$ cat config.mk
export PLATFORM = asap7
export DESIGN_NAME = cskipa_result_fifo
export DESIGN_NICKNAME = d
export VERILOG_FILES = /design/src/rtl/cskipa_pkg.sv /design/src/rtl/cskipa_res_mem.sv /design/src/rtl/cskipa_result_fifo.sv
export SDC_FILE = /design/constraint.sdc
export NUM_CORES = 1
export LEC_CHECK = 0
export BUFFER_PORTS_ARGS = -buffer_cell BUFx2_ASAP7_75t_R
export CAP_MARGIN = 25
export CORE_MARGIN = 2
export CORE_UTILIZATION = 58
export CORNER = WC
export CTS_BUF_LIST = BUFx4_ASAP7_75t_R BUFx8_ASAP7_75t_R BUFx16f_ASAP7_75t_R
export DETAILED_ROUTE_END_ITERATION = 10
export GPL_TIMING_DRIVEN = 0
export PLACE_DENSITY = 0.82
export SLEW_MARGIN = 10
export SYNTH_ARGS = -nofsm -noshare
export SYNTH_HDL_FRONTEND = slang
export SYNTH_SLANG_ARGS = --single-unit
$ cat constraint.sdc
# times in ps, capacitances in fF
create_clock -name clk -period 490 [get_ports clk]
set_clock_uncertainty 10 [all_clocks]
set_input_delay 98 -clock clk [delete_from_list [all_inputs] [get_ports clk]]
set_output_delay 98 -clock clk [all_outputs]
set_load 1 [all_outputs]
$ cat src/rtl/cskipa_pkg.sv
// Shared definitions for the 12-bit carry-skip adder datapath.
//
// Contents:
//   CSKIPA_WIDTH      adder operand/sum width
//   CSKIPA_RES_DEPTH  default depth of the result capture FIFO
//   cskipa_res_t      packed result word {cout, sum}; with the macro
//                     CSKIPA_RESULT_PARITY_EN defined, an even-parity bit
//                     'par' sits above cout.
package cskipa_pkg;

  localparam int unsigned CSKIPA_WIDTH     = 12;
  localparam int unsigned CSKIPA_RES_DEPTH = 4;

  typedef struct packed {
`ifdef CSKIPA_RESULT_PARITY_EN
    logic                    par;
`endif
    logic                    cout;
    logic [CSKIPA_WIDTH-1:0] sum;
  } cskipa_res_t;

endpackage

$ cat src/rtl/cskipa_res_mem.sv
// Result storage for cskipa_result_fifo: DEPTH x ENTRY_W register array
// with one synchronous write port and one asynchronous read port.
// Storage is deliberately not reset.
//
// Ports:
//   clk    in   clock, writes on rising edge
//   we     in   write enable
//   waddr  in   write address
//   wdata  in   write data
//   raddr  in   read address
//   rdata  out  read data (combinational from raddr)
module cskipa_res_mem
  import cskipa_pkg::*;
#(
  parameter int unsigned DEPTH   = CSKIPA_RES_DEPTH,
  parameter int unsigned ENTRY_W = CSKIPA_WIDTH + 1,
  localparam int unsigned AW     = $clog2(DEPTH)
) (
  input  logic               clk,
  input  logic               we,
  input  logic [AW-1:0]      waddr,
  input  logic [ENTRY_W-1:0] wdata,
  input  logic [AW-1:0]      raddr,
  output logic [ENTRY_W-1:0] rdata
);

  logic [ENTRY_W-1:0] mem [DEPTH];

  always_ff @(posedge clk) begin
    if (we) begin
      mem[waddr] <= wdata;
    end
  end

  assign rdata = mem[raddr];

endmodule

$ cat src/rtl/cskipa_result_fifo.sv
// Capture stage for the carry-skip adder. Accepts {cout, sum} results
// under valid/ready, buffers them in a circular FIFO and presents them in
// order to a possibly stalling consumer. Keeps a saturating count of
// accepted results with cout=1.
//
// Optional feature macro: CSKIPA_RESULT_PARITY_EN adds an even-parity bit
// per entry and the o_parity_err output.
//
// Ports:
//   clk          in   clock
//   rst          in   asynchronous active-high reset
//   i_valid      in   upstream result valid
//   i_sum        in   adder sum
//   i_cout       in   adder carry-out
//   o_ready      out  space available (count < DEPTH)
//   o_valid      out  head entry present (count != 0)
//   o_result     out  head entry {cout, sum}
//   i_ready      in   consumer takes head this cycle
//   i_cnt_clr    in   synchronous clear of carry counter
//   o_carry_cnt  out  saturating count of pushes with cout=1
//   o_count      out  occupancy
//   o_parity_err out  head parity mismatch (macro only)
module cskipa_result_fifo
  import cskipa_pkg::*;
#(
  parameter int unsigned WIDTH = CSKIPA_WIDTH,
  parameter int unsigned DEPTH = CSKIPA_RES_DEPTH,
  parameter int unsigned CNT_W = 8
) (
  input  logic                     clk,
  input  logic                     rst,
  input  logic                     i_valid,
  input  logic [WIDTH-1:0]         i_sum,
  input  logic                     i_cout,
  output logic                     o_ready,
  output logic                     o_valid,
  output logic [WIDTH:0]           o_result,
  input  logic                     i_ready,
  input  logic                     i_cnt_clr,
  output logic [CNT_W-1:0]         o_carry_cnt,
`ifdef CSKIPA_RESULT_PARITY_EN
  output logic                     o_parity_err,
`endif
  output logic [$clog2(DEPTH):0]   o_count
);

  localparam int unsigned AW = $clog2(DEPTH);
  localparam int unsigned CW = AW + 1;
`ifdef CSKIPA_RESULT_PARITY_EN
  localparam int unsigned ENTRY_W = WIDTH + 2;
`else
  localparam int unsigned ENTRY_W = WIDTH + 1;
`endif

  logic [AW-1:0]      wr_ptr;
  logic [AW-1:0]      rd_ptr;
  logic [CW-1:0]      count;
  logic [CNT_W-1:0]   carry_cnt;
  logic               push;
  logic               pop;
  logic [ENTRY_W-1:0] wdata;
  logic [ENTRY_W-1:0] rdata;

  // Flags come from the occupancy register only, so there is no
  // combinational path from i_valid/i_ready to o_ready/o_valid.
  assign o_ready = (count != CW'(DEPTH));
  assign o_valid = (count != '0);

  assign push = i_valid && o_ready;
  assign pop  = o_valid && i_ready;

`ifdef CSKIPA_RESULT_PARITY_EN
  assign wdata        = {^{i_cout, i_sum}, i_cout, i_sum};
  assign o_parity_err = o_valid && ((^rdata[WIDTH:0]) != rdata[WIDTH+1]);
`else
  assign wdata        = {i_cout, i_sum};
`endif

  assign o_result    = rdata[WIDTH:0];
  assign o_count     = count;
  assign o_carry_cnt = carry_cnt;

  cskipa_res_mem #(
    .DEPTH   (DEPTH),
    .ENTRY_W (ENTRY_W)
  ) u_mem (
    .clk   (clk),
    .we    (push),
    .waddr (wr_ptr),
    .wdata (wdata),
    .raddr (rd_ptr),
    .rdata (rdata)
  );

  always_ff @(posedge clk or posedge rst) begin
    if (rst) begin
      wr_ptr <= '0;
      rd_ptr <= '0;
      count  <= '0;
    end else begin
      if (push) begin
        wr_ptr <= wr_ptr + AW'(1);
      end
      if (pop) begin
        rd_ptr <= rd_ptr + AW'(1);
      end
      case ({push, pop})
        2'b10:   count <= count + CW'(1);
        2'b01:   count <= count - CW'(1);
        default: count <= count;
      endcase
    end
  end

  always_ff @(posedge clk or posedge rst) begin
    if (rst) begin
      carry_cnt <= '0;
    end else if (i_cnt_clr) begin
      carry_cnt <= '0;
    end else if (push && i_cout && (carry_cnt != '1)) begin
      carry_cnt <= carry_cnt + CNT_W'(1);
    end
  end

endmodule

# ---- Yosys cells after proc, flatten, opt, wreduce, memory -nomap -nowiden
# Memory sizes are Yosys's and may differ from the RTL's.
# Cells that the tools add are included.
# Widths: inputs -> output; s select.
dict set report op_classes {
  n_addsub 5
  eq_ne 4
  mux 5
  n_reduce_logical 7
}
# operator n
set op_table {}
lappend op_table {{$mux 8} 2}
lappend op_table {{$add 8x1->8 const B} 1}
lappend op_table {{$ne 8x8->1 const B} 1}
lappend op_table {{$pmux 3 s2} 1}
lappend op_table {{$add 2x1->2 const B} 2}
lappend op_table {{$logic_and 1x1->1} 4}
lappend op_table {{$reduce_bool 2->1} 2}
lappend op_table {{$add 3x1->3 const B} 1}
lappend op_table {{$ne 3x3->1 const B} 1}
lappend op_table {{$reduce_bool 3->1} 1}
lappend op_table {{$sub 3x1->3 const B} 1}
lappend op_table {{$eq 2x1->1 const B} 1}
lappend op_table {{$eq 2x2->1 const B} 1}
lappend op_table {{$mux 1} 2}
dict set report word_totals {
  ff_bits 15
  mem_bits_rw 52
  in_bits 18
  output_inout_bits 26
  mem_count 1
}
# memory depth word_bits read_ports rd_ports_with_merged_regs wr line
set mem_list {}
lappend mem_list {u_mem.mem 4 13 1 0 1 cskipa_res_mem.sv:27} ;# logic [ENTRY_W-1:0] mem [DEPTH];

# ---- Longest topological paths before layout
# Gate-level depths: netlist of the first run.
dict set report depth {
  word_depth 6
  depth_mapped 7
  depth_no_buf 4
}

# ---- Modules after synthesis
# Synthesis of the first run repeated with hierarchy kept, for this count alone.
dict set report hier_totals {
  cells_unflattened 385
  area_unflattened_um2 49.353
}
# module instances cells_per_inst area_each_um2 seq_area_each_um2
set by_module_without_submodules {}
lappend by_module_without_submodules {cskipa_res_mem 1 294 36.523 15.163}
lappend by_module_without_submodules {cskipa_result_fifo 1 91 12.830 5.686}

# ---- Worst setup path before layout of the first run
# No wires, ideal clock.
dict set report synth_path {
  path_type {register to output}
  startpoint {register rd_ptr[0]}
  endpoint {output port o_result[10]}
  t_arrival_ps 295.7
  t_required_ps 382.0
  slack_ps 86.3
  stages_incl_launch_ff 7
  n_path_buf 2
  cell_sequence {DFFASRHQNx1 -> BUFx3 -> INVx2 -> BUFx3 -> NAND2x1 -> OA21x2 -> AO21x1}
}
dict set report synth_between {
  elab_chain_len 1
}
# element line
set synth_rtl {}
lappend synth_rtl {{start: declaration} cskipa_result_fifo.sv:56} ;# logic [AW-1:0] rd_ptr;
lappend synth_rtl {{start signal: assignment} cskipa_result_fifo.sv:105} ;# rd_ptr <= rd_ptr + AW'(1);
lappend synth_rtl {{$mem_v2 4x13} --}
lappend synth_rtl {{end: declaration} cskipa_result_fifo.sv:37} ;# output logic [WIDTH:0] o_result,
# Every way passes these cells.

# ---- Worst setup path after layout of the first run
dict set report layout_path {
  startpoint {register rd_ptr[0]}
  endpoint {output port o_result[6]}
}
# The elaborated chain is that of the path after synthesis.

==> results of run 1 <==
synthesized netlist by cell type:
library cell,number
AOI21x1,3
DFFHQNx1,52
BUFx12f,1
OR4x1,3
AND3x1,30
AO21x1,69
BUFx6f,6
AND2x4,1
NOR2x1,33
TIEHIx1,1
XNOR2x2,3
OA211x2,22
INVx8,1
OA21x2,14
INVx1,44
AND5x1,2
OAI21x1,1
NAND2x2,1
OA222x2,1
OR2x2,2
AND2x2,4
DFFASRHQNx1,15
XOR2x2,1
INVx2,1
BUFx2,9
OR5x1,3
NAND2x1,35
BUFx3,8
AO21x2,4
AOI211x1,1
stage by stage:
stage                     setup slack (ps)  power [mW]  setup TNS (ps)
final                                -9.61       0.740           -90.2
after CTS                            -9.67       0.728           -99.1
after floorplan                       86.3       0.526               0
after global routing                 -24.2       0.765            -281
after detailed placement              16.6       0.597               0
after global placement                24.0       0.593               0
cell families (layout without fill, tap and decap cells):
group,count (synthesis),count (layout),share of synthesized area [%]
flip-flops,67,67,43.7
XOR/XNOR,4,4,1.35
AND/OR/NAND/NOR,114,114,21.6
buffers and inverters,70,136,9.69
AO/OA/AOI/OAI,115,115,23.6
other,1,15,0.0917
path summary, 6_finish.rpt:
| check | endpoint | slack (ps) | cells after the start |
|---|---|---|---|
| max in group asynchronous | o_carry_cnt[2] | 378 | 2 |
| worst min register to register | o_carry_cnt[7] | 81 | 1 |
| worst min-delay path | o_carry_cnt[7] | 17 | 2 |
| worst max-delay path | o_result[6] | -10 | 6 |
| worst max register to register | u_mem.mem[2][4] | 64 | 5 |
| min in group asynchronous | o_count[1] | 46 | 2 |
registers in the layout (all words and copies together), names as in the netlist:
signal and flops:
o_carry_cnt 8, o_count 3, rd_ptr 2, u_mem.mem 52, wr_ptr 2
layout by cell type (no fill, tap or decap), drive strengths merged:
| cell | count |
|---|---|
| OA211 | 22 |
| AOI211 | 1 |
| AND2 | 5 |
| AO21 | 73 |
| OA222 | 1 |
| OAI21 | 1 |
| AND5 | 2 |
| DFFASRHQN | 15 |
| OR4 | 3 |
| XOR2 | 1 |
| AND3 | 30 |
| BUF | 85 |
| XNOR2 | 3 |
| NAND2 | 36 |
| OR2 | 2 |
| INV | 51 |
| DFFHQN | 52 |
| OA21 | 14 |
| NOR2 | 33 |
| OR5 | 3 |
| AOI21 | 3 |
| TIEHI | 15 |
layer usage:
metal  wire length [um]  global-route usage (%)  vias to the layer above
M1                    -                       -                     1372
M2                  387                    17.4                     1939
M3                  478                    13.6                      274
M4                  124                    2.39                       37
M5                   35                    2.33                        0
M6                    0                       0                        0
M7                    0                       0                        -
power by group:
| part | switching, mW | internal, mW | total [mW] |
|---|---|---|---|
| Clock | 0.0508 | 0.0520 | 0.103 |
| Combinational | 0.169 | 0.210 | 0.380 |
| Sequential | 0.0348 | 0.222 | 0.257 |
| Total | 0.255 | 0.484 | 0.740 |
repair_timing:
item | CTS | global route
endpoints found under the setup margin | 13 | 13
setup buffers | 7 | 0
gates cloned | 0 | 1
resized for setup | 30 | 10
area by class of cell:
cell class	instances	area share (%)
Clock inverter	5	0.815
Inverter	46	3.87
Multi-Input combinational cell	233	39.0
Timing Repair Buffer	50	7.38
Tap cell	64	3.26
Buffer	24	5.37
Tie cell	15	1.15
Clock buffer	11	2.72
Sequential cell	67	36.4
==> reports/qor.yml, run 1 <==
clock_tree:
  holdBufCountCts: 0
  clk_latency_ps: 91
  cts_made_buffers: 9
  path_clk_slew_ps: 36
  htree_levels: 3
  numClockSinks: 67
  cts_root_buf: "BUFx4"
  cts.path.max_buffers: 2
  tritoncts: "built"
yosys:
  synth.distinct_cells: 30
  yosys-top-cells-area: "DFFHQNx1 32%, AO21x1 13%, DFFASRHQNx1 12%"
  post-synth-top-area-fraction_pct: 31.8
  syn_area_per_cell_um2: 0.129
  ys_warn_count: 1
  syn_inst: 371
  synthesis.area_um2: 47.7
  yosysTopAreaCell: "DFFHQNx1"
  synth_seq_cells: 67
  ys_seq_area_share_pct: 43.7
place:
  placed_cells: 491
  hpwl_um: 702
  gp_congestion: 0.573
  placed_area_um2: 53.2
  port_buffers: 42
drt:
  initialDrtViolationCount: 148
  final_antenna_net_count: 0
  firstDrtPassIters: 4
  via_per_inst: 7.03
  dr_total_vias: 3622
  drc: 0
  post_drt_wl_per_cell_um: 1.99
  finalWirelength_um: 1030
critical_path:
  crit_start: "rd_ptr[0]"
  path_delay_family: "buffers and inverters"
  worstSetupPathType: "flop to primary output"
  r2r-start: "o_count[0]"
  path_max_fanout: 10
  critPathCaptureType: "primary output"
  arrival_ps: 392
  required_ps: 382
  cp_slowest_cell: "DFFASRHQNx1"
  cp_cell_sequence: "BUFx6f, BUFx12f, NAND2x1, OA211x2, AO21x1, BUFx3"
  cp-start-kind: "flop"
  critPathMaxStageDelay_ps: 94
  crit_buf_inv: 3
run_status:
  run_status: "finished with violations"
  violations: "setup timing"
cells_and_area:
  final_area_um2: 57.3
  antenna_cells: 0
  fillers: 441
  multi_input_area_um2: 22.4
  drive_above_1_share_pct: 32.8
  fin_cells: 515
  nets: 464
  area_growth_pct: 20.1
  seq_area_um2: 20.8
  finish.utilization_pct: 73.9
floorplanning:
  io-pin-count: 44
  dieArea_um2: 171
  die_w_um: 13.1
  initial_core_util_pct: 61.6
  die_h_um: 13.1
  core_um2: 77.4
  fp-row-count: 32
sta:
  finalCritPeriodShare_pct: 102
  post-route-min-period_ps: 500
  max_freq_ghz: 2.00
  slew-limit-headroom_pct: 34.7
  slew_viol_final: 0
  setup_slack_ps: -9.61
  tightest_slew_ps: 209
  holdWs_ps: 16.7
  rsz0062_at_grt: "true"
  hold_viol: 0
  final-setup-viol-count: 13
worst_hold_path:
  min_path_type: "input port to flop"
  holdCritStartpoint: "i_cnt_clr"
power:
  ir_worst_vdd_mv: 4.04
  power_density_nw_per_um2: 12900
  p_leak_nw: 661
grt:
  track_usage_pct: 7.33
  overflow: 0
  grt_max_degree: 16
  grt_pass1_vias: 3257
  grt_pass1_wl_um: 1570
run:
  cap_violations: 0
No activity file was read; power rests on OpenSTA's default activity.
==> inputs of run 2 (changes only) <==
CORE_UTILIZATION = 40   (was 58)
PLACE_DENSITY = 0.61   (was 0.82)
==> run 2 against run 1 <==
The flow still finishes with violations (setup timing). Via count fell by 3.6%. Final area fell by 0.25%. Count of clock-buffer cells in the layout rose by 1. Routed wire length rose by 4.0%. Register-to-register slack improved by 9 ps. Sequential share of layout area rose by 0.093 points. Critical path depth did not move. Sequential power barely moved. First-iteration DRC count fell by 64%. Total power fell by 3.4%. Hold slack improved by 3.4 ps.
==> reports/qor.yml, run 2 (synthesized netlist as in run 1, its figures left out) <==
run_status:
  run_status: "finished with violations"
  violations: "setup timing"
cells_and_area:
  most-common-layout-cells: "69 x AO21x1, 52 x DFFHQNx1, 44 x INVx1"
  area_growth_pct: 19.8
  drive_above_1_share_pct: 32.6
  multi_input_area_um2: 22.3
  nets: 465
  layout_commonest_cell: "AO21x1"
  fillers: 641
  seq_area_um2: 20.8
  antenna_cells: 0
  largest_register: "u_mem.mem"
  largest_reg_flops: 52
  final_area_um2: 57.1
critical_path:
  cp_cell_sequence: "BUFx6f, BUFx6f, NAND2x1, OA211x2, AO21x1, BUFx3"
  arrival_ps: 388
  required_ps: 382
  r2r_slack_ps: 73
  rr_endpoint: "u_mem.mem[2][4]"
  rr_worst_depth: 5
  cpMostUsedCell: "BUFx6f"
  crit_start: "rd_ptr[0]"
  cp-start-kind: "flop"
  critPathCaptureType: "primary output"
  critPathCapture: "o_result[1]"
  path_max_fanout: 7
  worstSetupPathType: "flop to primary output"
  worst-path-stages: 6
  cp_slowest_cell: "DFFASRHQNx1"
  r2r-start: "o_count[0]"
  critPathMaxStageDelay_ps: 90
  path_delay_family: "buffers and inverters"
  crit_buf_inv: 3
clock_tree:
  htree_levels: 3
  cts.path.max_buffers: 2
  cts_root_buf: "BUFx4"
  cts_made_buffers: 9
  path_clk_slew_ps: 31
  clk_latency_ps: 89
  numClockSinks: 67
  tritoncts: "built"
drt:
  dr_total_vias: 3492
  initialDrtViolationCount: 54
  drc: 0
  via_per_inst: 6.60
  finalWirelength_um: 1070
  firstDrtPassIters: 2
  final_antenna_net_count: 0
  post_drt_wl_per_cell_um: 2.02
sta:
  hold_viol: 0
  max_freq_ghz: 2.02
  slew_viol_final: 0
  tightest_slew_ps: 207
  setup_slack_ps: -6.13
  final-setup-viol-count: 13
  finalSetupTns_ps: -44.8
  holdWs_ps: 20.1
  rsz0062_at_grt: "true"
  slew-limit-headroom_pct: 35.2
  post-route-min-period_ps: 496
  finalCritPeriodShare_pct: 101
grt:
  grt_max_degree: 16
  grt_pass1_wl_um: 1660
  overflow: 0
  track_usage_pct: 5.80
  grt_pass1_vias: 3217
power:
  power_density_nw_per_um2: 12500
  ir_worst_vdd_mv: 5.55
  p_leak_nw: 648
place:
  placed_area_um2: 53.6
  port_buffers: 42
  dp_slack_ps: 21.2
  gp_congestion: 0.562
  hpwl_um: 727
floorplanning:
  initial_core_util_pct: 41.7
  die_h_um: 14.9
  dieArea_um2: 223
  core_um2: 114
  io-pin-count: 44
  fp-row-count: 39
  die_w_um: 14.9
run:
  cap_violations: 0
worst_hold_path:
  min_path_type: "input port to flop"
-- run 2: cell count changes in the layout (fill, tap and decap cells not counted), sizes merged --
cell / before / now
BUF: 85 / 87
INV: 51 / 49
-- run 2: through the flow --
stage	power (mW)	cells	utilization [%]
2_1_floorplan	0.526	385	-
3_3_place_gp	0.597	505	46.9
3_5_place_dp	0.599	505	46.9
4_1_cts	0.719	529	49.9
5_1_grt	0.744	529	50.0
6_report	0.715	529	50.0
-- run 2: routing by layer --
layer | vias up | share of wire [%] | wire (um) | global-route usage (%)
M1 | 1373 | - | - | -
M2 | 1889 | 43 | 456 | 14.0
M3 | 191 | 45 | 480 | 10.6
M4 | 39 | 8.2 | 87 | 1.43
M5 | 0 | 3.8 | 41 | 2.40
M6 | 0 | 0 | 0 | 0
M7 | - | 0 | 0 | 0
-- run 2: timing repair --
action                     CTS  global route
hold buffers                 0             0
resized for setup           39             2
setup endpoints to repair   13            13
cloned                       2             0
setup buffers                7             0
-- run 2: how the worst min path moves through the flow --
stage / from / end / cells after the start
floorplan: o_carry_cnt[7] / o_carry_cnt[7] / 1
global placement: o_carry_cnt[7] / o_carry_cnt[7] / 1
detailed placement: o_carry_cnt[7] / o_carry_cnt[7] / 1
CTS: i_cnt_clr / o_carry_cnt[7] / 2
global route: i_cnt_clr / o_carry_cnt[7] / 2
finish: i_cnt_clr / o_carry_cnt[7] / 2
-- run 2: power by group --
group	switching [mW]	total, mW	internal [mW]
clock network	0.0436	0.0799	0.0362
registers	0.0341	0.257	0.223
logic	0.167	0.378	0.211
-- run 2: cell type report --
cell class,count,area share [%]
Tie cell,15,1.15
Inverter,46,3.88
Timing Repair Buffer,51,7.58
Tap cell,78,3.98
Clock inverter,3,0.383
Clock buffer,12,2.14
Buffer,24,5.36
Multi-Input combinational cell,233,39.0
Sequential cell,67,36.5
-- run 2: worst reg2reg max path: cells and delay by family (launching register included) --
family	cells	stage delay (ps)
buf+inv	1	60
simple gates	2	108
flops	1	128
compound gates	2	92
